--- src/rtl/pointer_sequencer.sv ---
// Job-level sequencer ahead of pointer_array: splits a job into groups of N_UNITS
// channels, issues K*K back-pressured steps per group, then drains and signals completion.
module pointer_sequencer #(
  parameter int N_UNITS      = 4,
  parameter int DRAIN_CYCLES = 2   // must be >= 1
) (
  input  logic               clk,
  input  logic               rst,
  input  logic               start,
  input  logic [15:0]        cfg_base,
  input  logic [7:0]         cfg_ksize,
  input  logic [7:0]         cfg_n_out,
  input  logic               ready,
  output logic               step,
  output logic [15:0]        start_addr,
  output logic [7:0]         kernel_size,
  output logic [N_UNITS-1:0] active_units,
  output logic               grp_load,
  output logic               grp_done,
  output logic               busy,
  output logic               done
);

  localparam int DW = (DRAIN_CYCLES > 1) ? $clog2(DRAIN_CYCLES) : 1;
  localparam logic [DW-1:0] DRAIN_LAST = DW'(DRAIN_CYCLES - 1);
  localparam logic [7:0] N_U8 = 8'(N_UNITS);

  typedef enum logic [2:0] {IDLE, LOAD, RUN, DRAIN, DONE} state_t;

  state_t state_reg, state_next;

  logic [15:0]        taps_reg;
  logic [15:0]        stride_reg;
  logic [7:0]         rem_reg;        // channels left, including the current group
  logic [15:0]        tap_cnt_reg;
  logic [DW-1:0]      drain_cnt_reg;
  logic [15:0]        start_addr_reg;
  logic [7:0]         kernel_size_reg;
  logic [N_UNITS-1:0] active_units_reg;

  logic [15:0]        cfg_taps;
  logic [15:0]        cfg_stride;
  logic               zero_job;
  logic [7:0]         rem_after;
  logic               more_groups;
  logic               last_tap;
  logic               drain_last;
  logic [N_UNITS-1:0] mask_cfg;
  logic [N_UNITS-1:0] mask_rem;

  assign cfg_taps    = 16'(cfg_ksize) * 16'(cfg_ksize);
  assign cfg_stride  = 16'(N_UNITS) * cfg_taps;
  assign zero_job    = (cfg_taps == 16'd0) || (cfg_n_out == 8'd0);
  assign rem_after   = rem_reg - N_U8;
  assign more_groups = rem_reg > N_U8;
  assign last_tap    = tap_cnt_reg == (taps_reg - 16'd1);
  assign drain_last  = drain_cnt_reg == DRAIN_LAST;

  // Unit gi is enabled when more than gi channels remain in the group.
  generate
    for (genvar gi = 0; gi < N_UNITS; gi++) begin : g_mask
      assign mask_cfg[gi] = cfg_n_out > 8'(gi);
      assign mask_rem[gi] = rem_after > 8'(gi);
    end
  endgenerate

  always_comb begin
    state_next = state_reg;
    step       = 1'b0;
    grp_load   = 1'b0;
    grp_done   = 1'b0;
    done       = 1'b0;
    case (state_reg)
      IDLE: begin
        if (start) state_next = zero_job ? DONE : LOAD;
      end
      LOAD: begin
        grp_load   = 1'b1;
        state_next = RUN;
      end
      RUN: begin
        step = ready;
        if (ready && last_tap) state_next = DRAIN;
      end
      DRAIN: begin
        if (drain_last) begin
          grp_done   = 1'b1;
          state_next = more_groups ? LOAD : DONE;
        end
      end
      DONE: begin
        done       = 1'b1;
        state_next = IDLE;
      end
      default: state_next = IDLE;
    endcase
  end

  assign busy         = state_reg != IDLE;
  assign start_addr   = start_addr_reg;
  assign kernel_size  = kernel_size_reg;
  assign active_units = active_units_reg;

  always_ff @(posedge clk) begin
    if (!rst) begin
      state_reg        <= IDLE;
      taps_reg         <= '0;
      stride_reg       <= '0;
      rem_reg          <= '0;
      tap_cnt_reg      <= '0;
      drain_cnt_reg    <= '0;
      start_addr_reg   <= '0;
      kernel_size_reg  <= '0;
      active_units_reg <= '0;
    end else begin
      state_reg <= state_next;
      // Group-0 parameters are registered on the way into LOAD so they are valid with grp_load.
      if (state_reg == IDLE && start) begin
        taps_reg         <= cfg_taps;
        stride_reg       <= cfg_stride;
        rem_reg          <= cfg_n_out;
        kernel_size_reg  <= cfg_ksize;
        start_addr_reg   <= cfg_base;
        active_units_reg <= zero_job ? '0 : mask_cfg;
        tap_cnt_reg      <= '0;
        drain_cnt_reg    <= '0;
      end
      if (state_reg == RUN && ready) begin
        tap_cnt_reg <= last_tap ? 16'd0 : tap_cnt_reg + 16'd1;
      end
      if (state_reg == DRAIN) begin
        drain_cnt_reg <= drain_last ? '0 : drain_cnt_reg + DW'(1);
        if (drain_last && more_groups) begin
          rem_reg          <= rem_after;
          start_addr_reg   <= start_addr_reg + stride_reg;
          active_units_reg <= mask_rem;
        end
      end
    end
  end

endmodule

--- config.mk ---
export PLATFORM = ihp-sg13g2
export DESIGN_NAME = pointer_sequencer
export DESIGN_NICKNAME = d
export VERILOG_FILES = /design/src/rtl/pointer_sequencer.sv
export SDC_FILE = /design/constraint.sdc
export NUM_CORES = 1
export LEC_CHECK = 0
export BUFFER_PORTS_ARGS = -buffer_cell sg13g2_buf_4
export CAP_MARGIN = 0
export CORE_MARGIN = 20
export CORE_UTILIZATION = 55
export DETAILED_ROUTE_END_ITERATION = 12
export PLACE_DENSITY = 0.82
export SLEW_MARGIN = 0
export SYNTH_ARGS = -nofsm -noshare
export SYNTH_HDL_FRONTEND = slang
export SYNTH_SLANG_ARGS = --single-unit
export TNS_END_PERCENT = 20
--- constraint.sdc ---
create_clock -name clk -period 4.6 [get_ports clk]
set_clock_uncertainty 0.05 [all_clocks]
set_input_delay 0.69 -clock clk [delete_from_list [all_inputs] [get_ports clk]]
set_output_delay 0.69 -clock clk [all_outputs]
set_load 0.03 [all_outputs]
After elaboration in Yosys (flattened, before gate mapping) --
Index checks and enable logic that the tools add are counted.
Operators by class: mux-type cells 27, order comparisons 9, multipliers 1, equal/unequal tests 8, reductions and logical operators 12, add/subtract/negate cells 5
Operator list (count):
- two-way mux 16 bit | 6
- greater-than comparator 8 x 1 -> 1 bit, second input constant | 4
- greater-than comparator 8 x 2 -> 1 bit, second input constant | 4
- two-way mux 8 bit | 3
- adder 16 x 1 -> 16 bit, second input constant | 1
- adder 16 bit | 1
- equality test 16 bit | 1
- logical NOT 16 bit | 1
- multiplier 8 x 8 -> 16 bit | 1
- two-way mux 4 bit | 4
- subtractor 16 x 1 -> 16 bit, second input constant | 1
- two-way mux 3 bit | 5
- case mux 3 bit (4 select lines) | 1
- greater-than comparator 8 x 3 -> 1 bit, second input constant | 1
- logical NOT 8 bit | 1
- two-way mux 1 bit | 8
- subtractor 8 x 3 -> 8 bit, second input constant | 1
- equality test 3 x 2 -> 1 bit, second input constant | 2
- inequality test 2 bit, second input constant | 3
- logical AND 1 bit | 4
- nonzero test 2 bit | 2
- equality test 3 x 1 -> 1 bit, second input constant | 1
- equality test 3 bit, second input constant | 1
- logical NOT 3 bit | 1
- other kinds (4) | 4
Storage, ports and cells: output and inout bits 33, flip-flop bits (word level) 86, word-level logic and storage cells 71

Longest topological paths before layout --
Gate-level depths: netlist (run 1).
word-level depth 7, depth in mapped cells 15

Least setup slack after synthesis (run 1) --
No wires, ideal clock.
kind input-to-reg, from input cfg_ksize[5], to register active_units_reg[1] (netlist: active_units[1]), arrival 2.283 ns, setup slack 2.142 ns, setup time 0.125 ns, stages on the path 14, data required time 4.425 ns, cells stage by stage buf_4 -> buf_8 -> nand4_1 -> and2_1 -> a221oi_1 -> o21ai_1 -> or3_1 -> buf_4 -> or4_1 -> a221oi_1 -> nand4_1 -> buf_2 -> a221oi_1 -> nor3_1
On the way: cells in the longest elaborated chain, start to end 7
Ends and longest elaborated chain:
- start, declared | RTL line 11 | input logic [7:0] cfg_ksize,
- multiplier 8 x 8 -> 16 bit (*) | RTL line 51 | assign cfg_taps = 16'(cfg_ksize) * 16'(cfg_ksize);
- logical NOT 16 bit (*) | RTL line 53 | assign zero_job = (cfg_taps == 16'd0) || (cfg_n_out == 8'd0);
- logical OR 1 bit (*) | RTL line 53
- two-way mux 4 bit (*) | RTL line 124 | active_units_reg <= zero_job ? '0 : mask_cfg;
- two-way mux 4 bit (*) | RTL line 118 | if (state_reg == IDLE && start) begin
- two-way mux 4 bit | RTL line 133 | if (drain_last && more_groups) begin
- two-way mux 4 bit (*) | RTL line 131 | if (state_reg == DRAIN) begin
- end signal, assigned | RTL line 124
- end signal, assigned | RTL line 136 | active_units_reg <= mask_rem;
- end, declared | RTL line 39 | logic [N_UNITS-1:0] active_units_reg;
Every way passes the cells marked *; elsewhere a longest branch is shown, timed or not. A chain may end at the register's enable or synchronous reset.

Worst setup path in the final report (run 1) --
from input cfg_ksize[4], to register active_units_reg[1] (netlist: active_units[1])
Same word-level chain as after synthesis.

==> results_dict.tcl, run 1 <==
set metrics [dict create \
    outcome "finished with violations" \
    violations "max-fanout violations" \
    crit_buf_inv 3 \
    max_stage_delay_ps 390 \
    ys_ff_latch 70 \
    initial_core_util_pct 57.0 \
    synth-simple-area-share_pct 30.6 \
    port_buffers 68 \
    die-area_mm2 0.0341 \
    cts-resized-gates 0 \
    final_antenna_net_count 0 \
    areaGrowthSynthToFinish_pct 15.4 \
    cts-htree-levels 4 \
    synth_compound_gate_area_share_pct 20.0 \
    top_level_ports 69 \
    cts_buffers 17 \
    hold_buffers 0 \
    yosys_warnings 1 \
    drv_fanout 1 \
    vias 6489 \
    worstMarginPinSlew_ps 496 \
    muxShareOfSynthArea_pct 1.78 \
    cap_viol_max_count 0 \
    grt_max_degree 17 \
    drive_above_1_share_pct 10.1 \
    cts_root_buf "buf_8" \
    ir_drop_uv 3550 \
    drc 0 \
    cts_setup_buffers 0 \
    slew_violations 0 \
    worstPathRequired_ps 4720 \
    min_path_type "reg2reg" \
    fin_tns_setup_ps 0 \
    cp-start-kind "primary input" \
    yosysTopAreaCellShare_pct 29.8 \
    p_total_mw 2.07 \
    fmax_ghz 0.344 \
    slew_headroom_pct 80.2 \
    path_common_cell "a221oi_1" \
    slowest_stage "nand4_1" \
    synth_top_area_cell "dfrbpq_1" \
    critPathTopFamily "compound AO/OA/AOI/OAI gates" \
    rows 37 \
    cts_num_sinks 70 \
    synth_flop_cell "dfrbpq_1" \
    synthCells 880 \
    wl_per_cell_um 24.0 \
    hpwl_mm 19.2 \
    yosysUniqueCellTypes 38 \
    tapCellCount 0 \
    synth_xor_xnor_area_share_pct 8.07 \
    setup_slack_ps 1690 \
    endpoint_kind "register" \
    clk_latency_ps 300 \
    grt_pass1_wl_mm 39.7 \
    critPathArrivalTime_ps 3030 \
    nNetsFinal 1047 \
    drt_iter0_drc 496 \
    drt-total-wl_mm 24.5 \
    dpl_worst_slack_ps 1440 \
    grt_use_total_pct 9.82 \
    seq_area_frac_synth_pct 29.8 \
    finalHoldWorstSlack_ps 251 \
    yosysMostFrequentCell "nor2_1" \
    worstPathCellList "buf_4 > buf_1 > buf_1 > and4_1 > a21o_1 > o21ai_1 > a221oi_1 > nor2b_1 > a21oi_2 > a221oi_1 > nand4_1 > a221oi_1 > nor3_1" \
    via_per_inst 6.37 \
    finalSetupViolations 0 \
    antenna_found_initial 0 \
    grt_pass1_vias 6337 \
    synth.avg_cell_area_um2 13.1 \
    die_h_um 185 \
    place.gp.congestion 0.487 \
    syn-cell-area_mm2 0.0115 \
    clkTransAtPathRegs_ps 30 \
    ys_top_cells_by_count "nor2_1, nand2_1, a21oi_1, dfrbpq_1, o21ai_1" \
    core_area_mm2 0.0202 \
    fin_crit_ps 2910 \
    powerDensity_mw_per_mm2 156 \
    crit_path_max_fanout 8 \
    synthTopCellsByArea "dfrbpq_1, nor2_1, a21oi_1, nand2_1, o21ai_1" \
    die_x_um 185 \
    grt_setup_unrepaired "no" \
    overflow 0 \
    n_antenna_cell 0 \
    cts_tree "done" \
    drt-pass1-iter-count 4 \
    leakage_nw 500 \
    synth_comb_area_leader "simple AND/OR/NAND/NOR gates" \
    finalCritPeriodShare_pct 63.2 \
    hold_viol_final 0 \
    clockBufferDepth 2 \
    path_class "in2reg" \
]
[cell usage in the layout, fill, tap and decap left out]
cell,synthesis,routed
nor2_1,95,95
nand2_1,90,90
a21oi_1,74,74
dfrbpq_1,70,70
tiehi,1,70
buf_4,11,68
o21ai_1,67,67
buf_1,43,61
xnor2_1,41,41
inv_1,29,39
nand3_1,38,38
nor3_1,32,32
and2_1,31,31
a221oi_1,29,29
a22oi_1,27,27
xor2_1,23,23
a21o_1,22,22
nand2b_1,21,21
and3_1,16,16
buf_16,0,16
nand4_1,14,14
nor2b_1,13,13
or2_1,12,12
mux2_1,8,8
and4_1,7,7
or3_1,5,5
nand3b_1,4,4
nor4_1,4,4
nor4_2,3,3
mux2_2,3,3
or4_1,3,3
nand2_2,3,3
nor2_2,2,2
or2_2,2,2
nor2b_2,2,2
a21oi_2,2,2
or4_2,1,1
buf_8,14,1
[worst paths after layout]
kind	end	cells past startpoint	slack, ps	startpoint
setup / recovery	active_units[1]$_SDFF_PN0_	13	1690	cfg_ksize[4]
hold / removal	kernel_size[5]$_SDFFE_PN0P_	2	250	kernel_size[5]$_SDFFE_PN0P_
setup reg to reg	tap_cnt_reg[13]$_SDFFE_PN0P_	10	1810	taps_reg[2]$_SDFFE_PN0P_
hold reg to reg	kernel_size[5]$_SDFFE_PN0P_	2	250	kernel_size[5]$_SDFFE_PN0P_
[cell families after synthesis]
logic type      count (synthesis)
flops                          70
mux                            11
xor+xnor                       64
simple gates                  398
compound gates                221
other cells                     1
buf+inv                       115
[routing by layer]
layer | track usage (%) | vias up | wire, um
Metal2 | 25.5 | 2950 | 12500
Metal5 | 0 | - | 17
Metal1 | - | 3295 | -
Metal3 | 14.9 | 242 | 10600
Metal4 | 0.0930 | 2 | 1270
[worst min-delay path, delay by kind of cell (launching register included)]
kind	cells	cell delay, ps
flip-flops	1	180
AO/OA/AOI/OAI	1	50
AND/OR/NAND/NOR	1	40
[where the power goes]
part           switching, mW  total (mW)  internal (mW)
registers             0.0311       0.908          0.877
logic                  0.246       0.420          0.174
clock network          0.218       0.744          0.526
total                  0.495        2.07           1.58
[final cells by class]
type	instances	area, um^2
Multi-Input combinational cell	694	6950
Fill cell	1071	6920
Sequential cell	70	3430
Timing Repair Buffer	129	1430
Clock buffer	17	749
Tie cell	70	508
Inverter	29	158
Clock inverter	10	54.4
[per-stage QoR]
stage | area [um^2] | utilization, % | instances
5_1_grt | 13300 | 65.7 | 1019
3_5_place_dp | 12500 | 61.8 | 992
3_3_place_gp | 12500 | 61.8 | 992
4_1_cts | 13300 | 65.7 | 1019
6_report | 13300 | 65.7 | 1019
2_1_floorplan | 12000 | - | 949
Note: power is estimated with default switching activity, not from simulation.
==> inputs of run 2 (changes only) <==
--- a/config.mk
+++ b/config.mk
@@ -5,12 +5,13 @@
 export SDC_FILE = /design/constraint.sdc
 export NUM_CORES = 1
 export LEC_CHECK = 0
+export ABC_AREA = 1
 export BUFFER_PORTS_ARGS = -buffer_cell sg13g2_buf_4
 export CAP_MARGIN = 0
 export CORE_MARGIN = 20
 export CORE_UTILIZATION = 55
 export DETAILED_ROUTE_END_ITERATION = 12
-export PLACE_DENSITY = 0.82
+export PLACE_DENSITY = 0.83
 export SLEW_MARGIN = 0
 export SYNTH_ARGS = -nofsm -noshare
 export SYNTH_HDL_FRONTEND = slang
==> constraint.sdc (replaced) <==
create_clock -name clk -period 2.7 [get_ports clk]
set_clock_uncertainty 0.05 [all_clocks]
set_input_delay 0.405 -clock clk [delete_from_list [all_inputs] [get_ports clk]]
set_output_delay 0.405 -clock clk [all_outputs]
set_load 0.03 [all_outputs]
==> run 2 against run 1 <==
  * The flow still finishes with violations (max-fanout violations)
  * Die area is 11% lower
  * Register-to-register slack worse by 1600 ps
  * Setup slack worse by 1400 ps
  * Non-clock buffer count is 19 lower
  * Critical path depth is 11 higher
  * Critical endpoint is now state_reg[0]$_SDFFE_PN0P_
==> results_dict.tcl, run 2 <==
set metrics [dict create \
    final_common_cell "nand2_1" \
    cts-htree-levels 4 \
    die_x_um 174 \
    synth_top_area_cell "dfrbpq_1" \
    syn-cell-area_mm2 0.00985 \
    holdCritStartpoint "cfg_base[1]" \
    cp-start-kind "register" \
    initial_core_util_pct 57.4 \
    muxShareOfSynthArea_pct 0 \
    synthTopCellsByArea "dfrbpq_1, nand2_1, a21oi_1, xnor2_1, nor2_1" \
    grt_max_degree 17 \
    ff2ff_path_depth 24 \
    rows 34 \
    areaGrowthSynthToFinish_pct 18.9 \
    slew_violations 0 \
    yosys_warnings 1 \
    crit_start "taps_reg[0]$_SDFFE_PN0P_" \
    leakage_nw 399 \
    regToRegStartpoint "taps_reg[0]$_SDFFE_PN0P_" \
    min_to "start_addr[1]$_SDFFE_PN0P_" \
    path_class "reg2reg" \
    seq_area_frac_synth_pct 34.8 \
    port_buffers 68 \
    nNetsFinal 974 \
    cts_root_buf "buf_4" \
    hpwl_mm 14.8 \
    tapCellCount 0 \
    finalSetupViolations 0 \
    yosysTopAreaCellShare_pct 34.8 \
    drv_fanout 1 \
    synth_comb_area_leader "simple AND/OR/NAND/NOR gates" \
    synthCells 769 \
    drt_iter0_drc 248 \
    drt-pass1-iter-count 5 \
    hold_buffers 0 \
    synth_compound_gate_area_share_pct 16.4 \
    r2r_end "state_reg[0]$_SDFFE_PN0P_" \
    cap_viol_max_count 0 \
    ir_drop_uv 5120 \
    die_h_um 174 \
    finalHoldWorstSlack_ps 190 \
    synth.avg_cell_area_um2 12.8 \
    crit_path_max_fanout 3 \
    place.gp.congestion 0.524 \
    drive_above_1_share_pct 15.3 \
    ys_top_cells_by_count "nand2_1, inv_1, nor2_1, a21oi_1, dfrbpq_1" \
    fmax_ghz 0.409 \
    critPathArrivalTime_ps 2610 \
    clk_latency_ps 330 \
    synth-simple-area-share_pct 27.6 \
    hold_viol_final 0 \
    worstMarginPinSlew_ps 351 \
    wl_per_cell_um 19.4 \
    cts_num_sinks 70 \
    top_level_ports 69 \
    clkTransAtPathRegs_ps 30 \
    synth_xor_xnor_area_share_pct 10.9 \
    outcome "finished with violations" \
    r2r_setup_slack_ps 250 \
    hold_depth 3 \
    synth_flop_cell "dfrbpq_1" \
    overflow 0 \
    layout_common_cells "nand2_1, inv_1, nor2_1, a21oi_1" \
    via_per_inst 5.45 \
    slew_headroom_pct 86.0 \
    worstPathRequired_ps 2860 \
    dp.cells 917 \
    finalCritPeriodShare_pct 90.7 \
    grt_pass1_vias 5013 \
    min_path_type "in2reg" \
    yosysMostFrequentCell "nand2_1" \
    n_antenna_cell 0 \
    final_antenna_net_count 0 \
    endpoint_kind "register" \
    core_area_mm2 0.0171 \
    clockBufferDepth 2 \
    cts_buffers 17 \
    fin_crit_ps 2450 \
    ys_ff_latch 70 \
    drt-total-wl_mm 18.3 \
    cts_tree "done" \
    drc 0 \
    grt_pass1_wl_mm 29.5 \
    antenna_found_initial 0 \
    powerDensity_mw_per_mm2 352 \
    die-area_mm2 0.0302 \
    yosysUniqueCellTypes 35 \
    final_cells 946 \
    vias 5159 \
    violations "max-fanout violations" \
    grt_use_total_pct 8.22 \
]
[run 2: changes by cell type in the layout (fill, tap and decap cells not counted), sizes merged, moves of 12 or more]
cell / change
or2: -13
and3: -15
and2: -27
nand2: +42
a221oi: -22
inv: +78
a21o: -19
nor3: -12
buf: -19
o21ai: -19
[run 2: stage by stage]
stage / TNS, ps / total power [mW] / cell area, um^2 / util [%] / worst slack [ps]
after global routing: -28.1 / 4.37 / 11700 / 68.3 / -15.3
after global placement: 0 / 3.33 / 11200 / 65.4 / 3.02
after detailed placement: -129 / 3.36 / 11200 / 65.4 / -47.4
final: 0 / 4.12 / 11700 / 68.3 / 252
after CTS: 0 / 4.12 / 11700 / 68.0 / 114
after floorplan: 0 / 2.95 / 10400 / - / 296
[run 2: report_power, final]
part | total [mW] | switching [mW] | internal (mW)
Clock | 0.752 | 0.295 | 0.457
Combinational | 1.55 | 0.908 | 0.639
Sequential | 1.82 | 0.124 | 1.70
Total | 4.12 | 1.33 | 2.80
[run 2: what timing repair did]
action,4_1_cts,5_1_grt
setup buffers,0,2
resized for setup,0,9
setup endpoints to repair,0,17
endpoints found under the hold margin,0,0
[run 2: cells by family (layout without fill, tap and decap cells)]
family / after synthesis / after routing
flip-flops: 70 / 70
other: 1 / 70
XOR/XNOR: 74 / 74
AO/OA/AOI/OAI: 164 / 164
AND/OR/NAND/NOR: 324 / 324
buffers and inverters: 136 / 244
[run 2: metal layers]
layer | wire, um | share of wire (%) | global-route usage, % | up-vias
Metal1 | - | - | - | 2807
Metal3 | 7680 | 42 | 12.5 | 131
Metal2 | 10000 | 54 | 21.4 | 2217
Metal5 | 19 | 0.10 | 0 | -
Metal4 | 649 | 3.5 | 0 | 4
[run 2: cell type report]
cell class,instances,area (um^2)
Multi-Input combinational cell,562,5430
Fill cell,902,5440
Sequential cell,70,3430
Timing Repair Buffer,110,1300
Tie cell,70,508
Clock inverter,10,54.4
Inverter,107,593
Clock buffer,17,392
[run 2: critical path, cell delays in order, from the launching register on]
cell and delay, ps:
dfrbpq_1 180, nor2_2 90, nand3_1 130, nor2_2 100, nand2_2 80, nor2_2 100
nand2_2 80, nor2_2 80, inv_2 50, nor3_2 110, nand2_2 80, nor2_2 80
xnor2_1 110, nor2_1 70, nor4_2 100, nand4_1 170, buf_2 130, o21ai_1 130
nand2_2 70, a21oi_2 80, inv_2 40, nor2_2 60, inv_1 40, a21oi_2 60
a21oi_2 50
[run 2: how the worst max path moves through the flow]
stage,cells after the start,endpoint
detailed placement,24,active_units[2]$_SDFF_PN0_
finish,24,state_reg[0]$_SDFFE_PN0P_
floorplan,24,active_units[2]$_SDFF_PN0_
global route,24,start_addr[15]$_SDFFE_PN0P_
CTS,24,state_reg[0]$_SDFFE_PN0P_
global placement,24,active_units[2]$_SDFF_PN0_
==> inputs of run 3 (changes only) <==
--- a/config.mk
+++ b/config.mk
@@ -11,7 +11,7 @@
 export CORE_MARGIN = 20
 export CORE_UTILIZATION = 55
 export DETAILED_ROUTE_END_ITERATION = 12
-export PLACE_DENSITY = 0.83
+export PLACE_DENSITY = 0.72
 export SLEW_MARGIN = 0
 export SYNTH_ARGS = -nofsm -noshare
 export SYNTH_HDL_FRONTEND = slang
==> run 3 against run 2 <==
  * Hold slack lost 0.70 ps
  * Utilization grew 0.44 points
  * Design area grew 0.65%
  * The flow still finishes with violations (max-fanout violations)
  * Largest power group unchanged
==> results_dict.tcl, run 3 (same netlist as run 2, synthesis figures left out) <==
set metrics [dict create \
    worstPathRequired_ps 2870 \
    layout_common_cells "inv_1, nand2_1, nor2_1, a21oi_1, buf_4" \
    cts_num_sinks 70 \
    final_common_cell "inv_1" \
    path_class "in2reg" \
    regToRegStartpoint "taps_reg[0]$_SDFFE_PN0P_" \
    cts-htree-levels 4 \
    cap_viol_max_count 0 \
    clk_latency_ps 330 \
    hold_viol_final 0 \
    slew_headroom_pct 88.8 \
    powerDensity_mw_per_mm2 355 \
    clockBufferDepth 2 \
    leakage_nw 395 \
    r2r_setup_slack_ps 190 \
    initial_core_util_pct 57.4 \
    drt_iter0_drc 266 \
    grt_use_total_pct 8.74 \
    grt_pass1_wl_mm 31.1 \
    via_per_inst 5.55 \
    finalCritPeriodShare_pct 93.5 \
    wl_per_cell_um 20.4 \
    areaGrowthSynthToFinish_pct 19.7 \
    clkTransAtPathRegs_ps 30 \
    worstMarginPinSlew_ps 282 \
    place.gp.congestion 0.537 \
    wl_metal4_um 573 \
    crit_start "cfg_ksize[6]" \
    rows 34 \
    endpoint_kind "register" \
    final_antenna_net_count 0 \
    nNetsFinal 979 \
    drive_above_1_share_pct 15.6 \
    ir_drop_uv 6080 \
    grt_pass1_vias 5059 \
    port_buffers 68 \
    dpl_worst_slack_ps -167 \
    critPathArrivalTime_ps 2700 \
    vias 5274 \
    finalHoldWorstSlack_ps 189 \
    drt-pass1-iter-count 4 \
    cts_buffers 17 \
    drv_fanout 1 \
    wl_metal2_mm 11.0 \
    fmax_ghz 0.396 \
    fin_crit_ps 2530 \
    overflow 0 \
    hpwl_mm 15.8 \
    holdCritStartpoint "cfg_base[1]" \
    die-area_mm2 0.0302 \
    drt-total-wl_mm 19.4 \
    finalSetupViolations 0 \
    slew_violations 0 \
    antenna_found_initial 0 \
    n_antenna_cell 0 \
    dp.cells 917 \
    crit_path_max_fanout 7 \
    die_x_um 174 \
    core_area_mm2 0.0171 \
    maxUsedRoutingLayer "Metal4" \
    top_level_ports 69 \
    wl_metal3_mm 7.81 \
    drc 0 \
    min_path_type "in2reg" \
    outcome "finished with violations" \
    die_h_um 174 \
    violations "max-fanout violations" \
    cts_tree "done" \
    setup_slack_ps 174 \
    tapCellCount 0 \
    cts_root_buf "buf_4" \
    final_cells 951 \
    cp-start-kind "primary input" \
    grt_max_degree 17 \
]
## run 3: area by class of cell
type / instances / area [um^2]
multi-input cells: 562 / 5450
fillers: 906 / 5360
flip-flops and latches: 70 / 3430
repair buffers: 115 / 1360
inverters: 107 / 593
tie cells: 70 / 508
clock buffers: 17 / 392
clock inverters: 10 / 54.4
## run 3: per-layer routing
metal / global-route usage [%] / vias to the layer above
Metal5: 0 / -
Metal4: 0.134 / 0
Metal3: 12.8 / 118
Metal2: 23.3 / 2330
Metal1: - / 2826
## run 3: path summary, 6_finish.rpt
check / end / cells past startpoint
worst min-delay path: start_addr[1]$_SDFFE_PN0P_ / 3
worst max-delay path: active_units[2]$_SDFF_PN0_ / 22
worst max register to register: state_reg[0]$_SDFFE_PN0P_ / 24
worst min register to register: tap_cnt_reg[5]$_SDFFE_PN0P_ / 2
## run 3: what timing repair did
action	4_1_cts	5_1_grt
gates resized for setup	0	11
hold buffers	0	0
setup buffers	0	7
setup endpoints to repair	0	20
endpoints found under the hold margin	0	0
## run 3: report_power, final
part	total [mW]	switching [mW]	internal [mW]
clock network	0.769	0.312	0.457
registers	1.82	0.124	1.70
logic	1.59	0.932	0.656
total	4.18	1.37	2.81
## run 3: per-stage QoR
step / utilization, % / cell area, um^2 / power, mW / TNS, ps
global placement: 65.5 / 11200 / 3.34 / 0
global route: 68.7 / 11800 / 4.42 / -92.6
floorplan: - / 10400 / 2.95 / 0
finish: 68.7 / 11800 / 4.18 / 0
detailed placement: 65.5 / 11200 / 3.38 / -599
CTS: 68.1 / 11700 / 4.15 / 0
## run 3: critical path: stages
cell,delay [ps]
buf_4,90
nand2_1,140
xnor2_1,150
xnor2_1,160
xor2_1,170
xor2_1,150
nand2b_1,130
nand2_1,80
nor2_1,120
inv_1,60
a21oi_1,120
a21oi_1,130
xnor2_1,110
inv_1,50
nand3_1,90
nor2_1,100
nand2_2,120
nand3_1,70
buf_4,110
nor3_2,30
nor2b_1,80
nor2b_2,40
